<file path="src/rtl/instr_issuer_if.sv">
// Processor command bus: func/in1/in2 operands, run start pulse, done strobe.
// The issuer drives the master side; the processor control FSM is the slave.
interface instr_issuer_if #(
    parameter int DATA_W = 8
);
    logic [2:0]        func;
    logic [2:0]        in1;
    logic [DATA_W-1:0] in2;
    logic              run;
    logic              done;

    modport master (
        output func, in1, in2, run,
        input  done
    );

    modport slave (
        input  func, in1, in2, run,
        output done
    );
endinterface

</file>
<file path="src/rtl/instr_issuer.sv">
// Instruction FIFO plus IDLE/ISSUE/WAIT issue FSM for the processor command bus.
// Optional watchdog on WAIT enabled by defining INSTR_ISSUER_WATCHDOG_EN.
module instr_issuer #(
    parameter int DATA_W  = 8,
    parameter int DEPTH   = 4,
    parameter int TIMEOUT = 16
) (
    input  logic              clk,
    input  logic              reset,
    input  logic              enable,
    input  logic              wr_en,
    input  logic [2:0]        wr_func,
    input  logic [2:0]        wr_rx,
    input  logic [DATA_W-1:0] wr_data,
    output logic              full,
    output logic              empty,
    output logic              ovf,
    instr_issuer_if.master    bus,
    output logic              busy,
    output logic [7:0]        retired,
    output logic              err
);
    localparam int AW = (DEPTH > 1) ? $clog2(DEPTH) : 1;

    typedef enum logic [1:0] {
        IDLE,
        ISSUE,
        WAIT
    } state_t;

    typedef struct packed {
        logic [2:0]        func;
        logic [2:0]        rx;
        logic [DATA_W-1:0] data;
    } entry_t;

    entry_t        mem [DEPTH];
    logic [AW-1:0] wr_ptr;
    logic [AW-1:0] rd_ptr;
    logic [AW:0]   count;
    state_t        state;
    logic          push;
    logic          pop;

    assign full  = (count == (AW+1)'(DEPTH));
    assign empty = (count == '0);
    assign busy  = (state != IDLE);
    assign push  = wr_en && !full;
    assign pop   = (state == IDLE) && enable && !empty;

    // Pointers wrap naturally because DEPTH is a power of two.
    always_ff @(posedge clk or posedge reset) begin
        if (reset) begin
            wr_ptr <= '0;
            rd_ptr <= '0;
            count  <= '0;
            ovf    <= 1'b0;
            for (int i = 0; i < DEPTH; i++) begin
                mem[i] <= '0;
            end
        end else begin
            if (push) begin
                mem[wr_ptr] <= '{func: wr_func, rx: wr_rx, data: wr_data};
                wr_ptr      <= wr_ptr + 1'b1;
            end
            if (pop) begin
                rd_ptr <= rd_ptr + 1'b1;
            end
            if (wr_en && full) begin
                ovf <= 1'b1;
            end
            if (push && !pop) begin
                count <= count + 1'b1;
            end else if (pop && !push) begin
                count <= count - 1'b1;
            end
        end
    end

`ifdef INSTR_ISSUER_WATCHDOG_EN
    localparam int WW = $clog2(TIMEOUT + 1);
    logic [WW-1:0] wdog;
`else
    logic unused_cfg;
    assign unused_cfg = TIMEOUT[0];
    assign err        = 1'b0;
`endif

    always_ff @(posedge clk or posedge reset) begin
        if (reset) begin
            state    <= IDLE;
            bus.func <= '0;
            bus.in1  <= '0;
            bus.in2  <= '0;
            bus.run  <= 1'b0;
            retired  <= '0;
`ifdef INSTR_ISSUER_WATCHDOG_EN
            wdog     <= '0;
            err      <= 1'b0;
`endif
        end else begin
            unique case (state)
                IDLE: begin
                    bus.run <= 1'b0;
                    if (pop) begin
                        bus.func <= mem[rd_ptr].func;
                        bus.in1  <= mem[rd_ptr].rx;
                        bus.in2  <= mem[rd_ptr].data;
                        bus.run  <= 1'b1;
                        state    <= ISSUE;
                    end
                end
                ISSUE: begin
                    bus.run <= 1'b0;
                    state   <= WAIT;
`ifdef INSTR_ISSUER_WATCHDOG_EN
                    wdog    <= '0;
`endif
                end
                WAIT: begin
                    // done beats a simultaneous timeout.
                    if (bus.done) begin
                        retired <= retired + 8'd1;
                        state   <= IDLE;
`ifdef INSTR_ISSUER_WATCHDOG_EN
                    end else if (wdog == WW'(TIMEOUT - 1)) begin
                        err   <= 1'b1;
                        state <= IDLE;
                    end else begin
                        wdog <= wdog + 1'b1;
`endif
                    end
                end
                default: begin
                    state <= IDLE;
                end
            endcase
        end
    end
endmodule
</file>
<file path="src/flat_wrapper.sv">
// flat-port wrapper written by rule: the top's interface ports become plain ports
module instr_issuer_flat 
#(
    parameter int DATA_W  = 8,
    parameter int DEPTH   = 4,
    parameter int TIMEOUT = 16
)
  (clk, reset, enable, wr_en, wr_func, wr_rx, wr_data, full, empty, ovf, busy, retired, err, bus_func, bus_in1, bus_in2, bus_run, bus_done);
  instr_issuer_if #(.DATA_W(DATA_W)) bus_i ();
  input  logic clk;
  input  logic reset;
  input  logic enable;
  input  logic wr_en;
  input  logic [2:0] wr_func;
  input  logic [2:0] wr_rx;
  input  logic [DATA_W-1:0] wr_data;
  output logic full;
  output logic empty;
  output logic ovf;
  output logic busy;
  output logic [7:0] retired;
  output logic err;
  output wire logic [$bits(bus_i.func)-1:0] bus_func;
  output wire logic [$bits(bus_i.in1)-1:0] bus_in1;
  output wire logic [$bits(bus_i.in2)-1:0] bus_in2;
  output wire logic [$bits(bus_i.run)-1:0] bus_run;
  input wire logic [$bits(bus_i.done)-1:0] bus_done;
  assign bus_func = bus_i.func;
  assign bus_in1 = bus_i.in1;
  assign bus_in2 = bus_i.in2;
  assign bus_run = bus_i.run;
  assign bus_i.done = bus_done;
  instr_issuer #(.DATA_W(DATA_W), .DEPTH(DEPTH), .TIMEOUT(TIMEOUT)) u_core (.clk(clk), .reset(reset), .enable(enable), .wr_en(wr_en), .wr_func(wr_func), .wr_rx(wr_rx), .wr_data(wr_data), .full(full), .empty(empty), .ovf(ovf), .bus(bus_i), .busy(busy), .retired(retired), .err(err));
endmodule
</file>
<file path="config.mk">
export PLATFORM = asap7
export DESIGN_NAME = instr_issuer_flat
export DESIGN_NICKNAME = d
export VERILOG_FILES = /design/src/rtl/instr_issuer_if.sv /design/src/rtl/instr_issuer.sv /design/src/flat_wrapper.sv
export SDC_FILE = /design/constraint.sdc
export NUM_CORES = 1
export LEC_CHECK = 0
export BUFFER_PORTS_ARGS = -buffer_cell BUFx4_ASAP7_75t_R
export CAP_MARGIN = 20
export CORE_MARGIN = 2
export CORE_UTILIZATION = 50
export CORNER = BC
export DETAILED_ROUTE_END_ITERATION = 16
export PLACE_DENSITY = 0.73
export SKIP_CTS_REPAIR_TIMING = 1
export SLEW_MARGIN = 15
export SYNTH_ARGS = -nofsm -noshare
export SYNTH_HDL_FRONTEND = slang
export SYNTH_SLANG_ARGS = --single-unit
</file>
<file path="constraint.sdc">
# times in ps, capacitances in fF
create_clock -name clk -period 195 [get_ports clk]
set_input_delay 39 -clock clk [delete_from_list [all_inputs] [get_ports clk]]
set_output_delay 39 -clock clk [all_outputs]
set_load 0.5 [all_outputs]
</file>
==> Word-level counts from Yosys, hierarchy flattened <==
Index checks and enable logic that the tools add are counted.
{ "op_classes": {"n_mux": 13, "magnitude_cmp": 3, "bitwise_logic": 2, "eq_ne": 5, "reduce_logical": 19, "add_sub_neg": 5} }
{ "ops": {"columns": ["cell", "count"], "rows": [
  ["$bwmux 56", 1],
  ["$mux 14", 3],
  ["$bmux 14 s2", 1],
  ["$demux 14 s2", 1],
  ["$add 8x1->8 const B", 1],
  ["$logic_and 1x1->1", 7],
  ["$ge 3x3->1 const B", 2],
  ["$mux 3", 2],
  ["$not 2->3", 2],
  ["$pmux 2 s3", 1],
  ["$reduce_and 2->1", 3],
  ["$reduce_bool 2->1", 3],
  ["$add 2x1->2 const B", 2],
  ["$logic_not 1->1", 4],
  ["$mux 2", 2],
  ["$add 3x1->3 const B", 1],
  ["$eq 3x3->1 const B", 1],
  ["$logic_not 3->1", 1],
  ["$lt 3x1->1 const B", 1],
  ["$sub 3x1->3 const B", 1],
  ["$eq 2x1->1 const B", 1],
  ["$eq 2x2->1 const B", 1],
  ["$logic_not 2->1", 1],
  ["$ne 2x1->1 const B", 1],
  ["3 further kinds", 3]
]} }
{ "word_totals": {"elab_cells": 69, "out_inout_bits": 28, "input_bits": 19, "reg_bits": 89} }

==> Longest topological paths before layout <==
Gate-level depths: netlist of run 1.
{ "depth": {"depth_word": 7, "mapped_depth": 7, "ltp_nobuf": 5} }

==> Least setup slack after synthesis of run 1 <==
Ideal clock, no wire load.
{ "synth_timing": {"path_kind": "register -> register", "startpoint": "register u_core.count[1]", "endpoint": "register u_core.mem[14] (netlist name)", "path_slack_ps": 24.2, "path_stages_with_launch": 7, "t_arrival_ps": 156.1, "setup_time_ps": 14.6, "required_ps": 180.4, "path_cell_list": "DFFASRHQNx1 > NAND2x1 > OA211x2 > BUFx6f > BUFx2 > AO21x1 > OA21x2"} }
{ "synth_via": {"elab_chain_cells": 3} }
{ "synth_lines": {"columns": ["element", "line_no", "source"], "rows": [
  ["start, declared", "instr_issuer.sv:40", "logic [AW:0] count;"],
  ["start signal, assigned", "instr_issuer.sv:73", "count <= count + 1'b1;"],
  ["start signal, assigned", "instr_issuer.sv:75", "count <= count - 1'b1;"],
  ["$eq 3x3->1", "instr_issuer.sv:45", "assign full = (count == (AW+1)'(DEPTH));"],
  ["$logic_not 1->1", "instr_issuer.sv:48", "assign push = wr_en && !full;"],
  ["$logic_and 1x1->1", "instr_issuer.sv:48", null],
  ["end signal, assigned by index", "instr_issuer.sv:63", "mem[wr_ptr] <= '{func: wr_func, rx: wr_rx, data: wr_data};"],
  ["end, declared", "instr_issuer.sv:37", "entry_t mem [DEPTH];"]
]} }
No other way between the ends.
A chain may end at the register's enable or synchronous reset.

==> Worst setup path after layout of run 1 <==
{ "layout_timing": {"startpoint": "register u_core.count[2]", "endpoint": "register u_core.count[0]"} }
{ "layout_via": {"elab_chain_cells": 6, "word_cells_on_any_way": 12, "classes_between": "eq/ne: 1; mux: 1; reduce/logical: 10"} }
{ "layout_lines": {"columns": ["element", "line_no"], "rows": [
  ["$eq 3x3->1 or $logic_not 3->1 (tied branches)", "instr_issuer.sv:45, instr_issuer.sv:46"],
  ["$logic_not 1->1 (on tied branches)", "instr_issuer.sv:48, instr_issuer.sv:49"],
  ["$logic_and 1x1->1 (on tied branches)", "instr_issuer.sv:48, instr_issuer.sv:49"],
  ["$logic_not 1->1 (on tied branches)", "instr_issuer.sv:74, instr_issuer.sv:72"],
  ["$logic_and 1x1->1 (on tied branches)", "instr_issuer.sv:74, instr_issuer.sv:72"],
  ["$reduce_bool 2->1 (no source line) or $mux 3 (tied branches)", null]
]} }
Several ways; a longest one is shown, not always the timed one.

==> flow_summary.ini, run 1 <==
[sta]
fin_ws_ps = 2.13
whs_ps = 7.26
finalHoldViolCount = 0
fin_skew_ps = 2.73
fin_crit_ps = 193
fmax_mhz = 5180
worst_pin_slew_ps = 75.3
slew_viol_final = 0
grt_setup_unrepaired = true
min_period_over_period = 0.989
setup-violations-final = 0
max-slew-margin-rel = 0.765

[clocking]
clk_latency_ps = 47
cts_sinks = 89
clkTransAtPathRegs_ps = 19
cts_tree = done
cts_buffers = 9
htree_num_levels = 3
clock_path_buffers = 2
clock_tree.root_cell = BUFx4

[placed_design]
place_ws_ps = 6.49
port_buffers = 45
gp_congestion = 0.537
place_inst = 651
place_hpwl_um = 878

[yosys]
async_reset_ff_frac = 1.00
netlist_area_sq_um = 66.2
synthTopCellsByCount = 89 x DFFASRHQNx1, 77 x INVx1, 71 x OA21x2
post-synth-top-area-fraction = 0.510
ys_ff_latch = 89
synth.most_common_cell = DFFASRHQNx1
ys_seq_area_frac = 0.510
ys_types = 31
ys_warn_count = 1
avgSynthCellArea_sq_um = 0.148
postSynthCellCount = 446
synth_area_leader_cell = DFFASRHQNx1
ys_dominant_reg_cell = DFFASRHQNx1
yosys-top-cells-area = DFFASRHQNx1 51%, OA21x2 11%, NAND2x1 8.2%, OA211x2 5.3%, INVx1 5.1%

[critical_path]
end_kind = flip-flop
critical_path.max_fanout = 19
worst-endpoint-required_ps = 228
path_class = reg -> reg
crit_path_start_kind = flip-flop
arrival_ps = 226

[detailed_routing]
avgViaCountPerCell = 6.44
routed_wl_um = 1230
wl_per_cell_um = 1.82
drc_errors = 0
first_pass_iters = 4
drt-initial-drc-count = 49
wl_m4_um = 130
m3_length_um = 594
ant_nets = 0
drt-m2-wl_um = 464
vias = 4346

[pwr]
ir_drop_uv = 12100
power.total_w = 0.00380
powerDensity_nw_per_um2 = 48300
leakagePower_nw = 39.2

[run_status]
status = finished clean

[floorplan]
initial_core_util = 0.510
boundaryPins = 47
core_sq_um = 130
die_h_um = 15.5
die_area_sq_um = 240
die_x_um = 15.5
rows = 42

[final_layout]
multi_input_area_sq_um = 25.8
nNetsFinal = 605
fillers = 691
diodes = 0
drive_gt1_frac = 0.355
synthToLayoutAreaGrowth_pct = 19.0
seqCellArea_sq_um = 33.7
fin_cells = 675

[grt]
first_global_vias = 3952
grt.total_usage = 0.0635
gr-total-overflow = 0
grt_max_degree = 58
grt_pass1_wl_um = 2000

[min_path]
hp-class = in -> async

[run]
drv_cap = 0
[metrics by stage]
stage                     setup TNS (ps)   util  area, sq um
after floorplan                        0      -         70.0
after global placement                 0  0.586         76.0
after detailed placement               0  0.586         76.0
after CTS                          -20.7  0.600         77.9
after global routing               -2.04  0.607         78.7
final                                  0  0.607         78.7
[logic make-up after synthesis]
family                 Yosys count  share of synthesized area
AND/OR/NAND/NOR                 97                      0.136
flip-flops                      89                      0.510
other                            2                    0.00132
buffers and inverters          106                     0.0994
XOR/XNOR                        13                     0.0324
AO/OA/AOI/OAI                  139                      0.221
[state kept, by name, summed over array words and instances, names as in the netlist]
name and cells:
u_core.count 3, u_core.rd_ptr 2, u_core.wr_ptr 2, u_core.retired 8, u_core.bus.in1 3, u_core.ovf 1, u_core.bus.run 1, u_core.mem 56
u_core.bus.in2 8, u_core.state 2, u_core.bus.func 3
[path summary, 6_finish.rpt]
path	start	to	slack [ps]	cells past startpoint
max	u_core.count[2]	u_core.count[0]	2	5
min	reset	u_core.rd_ptr[1]	7	2
max reg2reg	u_core.count[2]	u_core.count[0]	2	5
min reg2reg	u_core.retired[7]	u_core.retired[7]	42	2
max in group asynchronous	reset	u_core.mem[44]	130	3
min in group clk	wr_data[2]	u_core.mem[2]	11	2
[placed cells by master, fill, tap and decap left out, types with 2 or more instances in the layout]
master	instances
OA211x2	30
OR3x1	19
INVx1	75
AND2x2	3
XNOR2x2	8
BUFx6f	8
OA21x2	71
INVx2	2
BUFx8	2
TIEHIx1	89
NAND2x1	62
DFFASRHQNx1	89
XNOR2x1	4
BUFx4	52
OAI21x1	3
BUFx2	3
BUFx3	17
OR2x2	2
AO21x1	31
AO211x2	2
OR4x1	4
[area by class of cell]
| type | instances | area share |
|---|---|---|
| Sequential cell | 89 | 0.428 |
| Multi-Input combinational cell | 249 | 0.328 |
| Timing Repair Buffer | 69 | 0.0950 |
| Tie cell | 90 | 0.0500 |
| Inverter | 78 | 0.0446 |
| Tap cell | 84 | 0.0311 |
| Clock buffer | 15 | 0.0218 |
| Clock inverter | 1 | 0.00111 |
[routing by layer]
metal  track usage  up-vias  part of all wire
M3           0.124      282              0.48
M2           0.151     2402              0.38
M1               -     1622                 -
M6               0        0                 0
M5          0.0223        0             0.032
M4          0.0138       40              0.11
M7               0        -                 0
[report_power, final]
part / switching [W] / leakage [nW] / internal [W]
clock network: 0.000220 / 1.41 / 0.000213
logic: 0.000842 / 26.9 / 0.00113
registers: 0.000209 / 10.8 / 0.00119
total: 0.00127 / 39.2 / 0.00253
[worst max-delay path: stages, from the launching register on]
cell and delay (ps):
DFFASRHQNx1 61, AND3x4 31, OR2x6 26, INVx6 16, XNOR2x2 26, XNOR2x1 16
(Power assumes the default switching activity.)
==> inputs of run 2 (changes only) <==
- ABC_AREA: not set -> 1
- CORE_ASPECT_RATIO: not set -> 0.5
==> run 2 against run 1 <==
  * Via count is 2.8% lower
  * Global-route usage shrank 0.23 points
  * Combinational power shrank 10%
  * Worst hold slack got worse by 3.4 ps
  * Sequential cell count unchanged
  * Design area up 2.5%
  * Total power is 5.1% lower
  * Area after synthesis grew 2.3%
  * Core utilization up 2.3 points
  * Critical path depth decreased by 2
  * Worst setup slack improved by 3.8 ps
  * First-iteration DRC count up 35%
  * Largest cell class unchanged
==> flow_summary.ini, run 2 <==
[detailed_routing]
wl_m4_um = 113
ant_nets = 0
vias = 4225
routed_wl_um = 1200
wl_per_cell_um = 1.78
m3_length_um = 554
drt-initial-drc-count = 66
avgViaCountPerCell = 6.27
drt-m2-wl_um = 511
first_pass_iters = 4
drc_errors = 0

[pwr]
power.total_w = 0.00361
switching_share = 0.386
ir_drop_uv = 16700
clock_power_share = 0.109
intPower_w = 0.00222
combPwrFrac = 0.489
p_seq_frac = 0.402
p_switching_w = 0.00139
powerDensity_nw_per_um2 = 44700
leakagePower_nw = 39.2

[sta]
slew_viol_final = 0
fmax_mhz = 5290
min_period_over_period = 0.970
setup-violations-final = 0
finalHoldViolCount = 0
max-slew-margin-rel = 0.729
worst_pin_slew_ps = 86.6
fin_skew_ps = 3.52
grt_setup_unrepaired = true
fin_crit_ps = 189

[yosys]
post-synth-top-area-fraction = 0.499
synthTopCellsByCount = 89 x DFFASRHQNx1, 81 x OAI21x1, 70 x NAND2x1
ys_ff_latch = 89
yosys-top-cells-area = DFFASRHQNx1 50%, OAI21x1 14%, NAND2x1 9.0%, NOR2x1 5.7%, INVx1 4.1%
synth_area_leader_cell = DFFASRHQNx1
ys_dominant_reg_cell = DFFASRHQNx1
netlist_area_sq_um = 67.7
ys_seq_area_frac = 0.499
ys_warn_count = 1
postSynthCellCount = 457
ys_types = 24
synth.most_common_cell = DFFASRHQNx1
async_reset_ff_frac = 1.00
avgSynthCellArea_sq_um = 0.148

[final_layout]
final_area_sq_um = 80.7
diodes = 0
synthToLayoutAreaGrowth_pct = 19.2
utilization = 0.630
drive_gt1_frac = 0.252
fillers = 713
largest-register = u_core.mem
largest_reg_flops = 56
final_cell_mix = 89 x DFFASRHQNx1, 89 x TIEHIx1, 81 x OAI21x1
top_regs = u_core.mem: 56 flops, u_core.bus.in2: 8 flops, u_core.retired: 8 flops
nNetsFinal = 631

[clocking]
cts_buffers = 9
htree_num_levels = 3
clock_tree.root_cell = BUFx4
cts_tree = done
clk_latency_ps = 48
clkTransAtPathRegs_ps = 19
cts_sinks = 89
clock_path_buffers = 2

[floorplan]
initial_core_util = 0.528
die_area_sq_um = 250
die_h_um = 12.2
boundaryPins = 47
core_sq_um = 128
rows = 29
die_x_um = 20.5

[critical_path]
crit_path_start_kind = flip-flop
r2r_start = u_core.count[0]
slowest_stage = DFFASRHQNx1
critPathMaxStageDelay_ps = 51
rrSetupSlack_ps = 7
crit_buf_inv = 1
reg2regPathDepth = 6
arrival_ps = 150
worst-endpoint-required_ps = 156
r2r_end = u_core.rd_ptr[1]
critical_path.max_fanout = 5
path_class = reg -> out
end_kind = output pin
worstPathCellList = NAND2x2 > NOR2x1 > BUFx4f
cp_top_family = flip-flops

[grt]
first_global_vias = 3790
gr-total-overflow = 0
grt_max_degree = 58
grt_pass1_wl_um = 1970
grt.total_usage = 0.0612

[placed_design]
place_hpwl_um = 937
port_buffers = 45
place_area_sq_um = 78.2
gp_congestion = 0.534

[run_status]
status = finished clean

[min_path]
hp-class = in -> async

[run]
drv_cap = 0
==> run 2: worst max-delay path by stage <==
stage                          from        endpoint  slack (ps)  depth (start not counted)
CTS                 u_core.count[1]           empty          -3                          3
global placement    u_core.count[1]  u_core.mem[51]          10                          7
finish              u_core.count[0]           empty           6                          3
global route        u_core.count[0]           empty          -2                          3
floorplan           u_core.count[0]  u_core.mem[47]          -3                          8
detailed placement  u_core.count[1]  u_core.mem[51]           4                          7
==> run 2: cell families (layout without fill, tap and decap cells) <==
kind of cell,count (synthesis),after routing,share of synthesized area
buffers and inverters,86,157,0.0793
flip-flops,89,89,0.499
XOR/XNOR,12,12,0.0284
other,2,90,0.00129
AND/OR/NAND/NOR,146,146,0.195
AO/OA/AOI/OAI,122,122,0.198
==> run 2: layer usage <==
metal	global-route usage	up-vias	part of all wire
M7	0	-	0
M2	0.155	2371	0.43
M4	0.0200	30	0.094
M1	-	1634	-
M5	0.0123	0	0.019
M6	0	0	0
M3	0.112	190	0.46
==> run 2: power by group through the flow <==
| stage | Sequential [W] | Combinational, W | Clock [W] |
|---|---|---|---|
| floorplan | 0.00145 | 0.00138 | 0 |
| global placement | 0.00147 | 0.00171 | 0 |
| detailed placement | 0.00147 | 0.00174 | 0 |
| CTS | 0.00145 | 0.00174 | 0.000399 |
| global route | 0.00147 | 0.00187 | 0.000418 |
| finish | 0.00145 | 0.00177 | 0.000394 |
==> run 2: area by class of cell <==
type,count,area [sq um],share of cell area
sequential,89,33.7,0.418
inverter,63,2.78,0.0345
tap,58,1.69,0.0210
timing repair buffer,79,8.41,0.104
tie,90,3.94,0.0488
clock inverter,2,0.160,0.00199
multi-input combinational,280,28.6,0.354
clock buffer,13,1.37,0.0170
==> run 2: worst register-to-register path: cells and delay by family (launching register included) <==
| family | cells | stage delay, ps |
|---|---|---|
| and+or+nand+nor | 4 | 73 |
| DFF | 1 | 51 |
| buffers and inverters | 1 | 27 |
| xor gates and xnor gates | 1 | 25 |
==> run 2: stage by stage <==
stage	hold WS (ps)	setup TNS, ps	instances	setup WS [ps]
2_1_floorplan	36.8	-63.5	545	-2.97
3_3_place_gp	37.8	0	649	9.89
3_5_place_dp	38.0	0	649	3.67
4_1_cts	3.23	-2.62	664	-2.54
5_1_grt	2.12	-4.28	674	-2.33
6_report	3.85	0	674	5.91
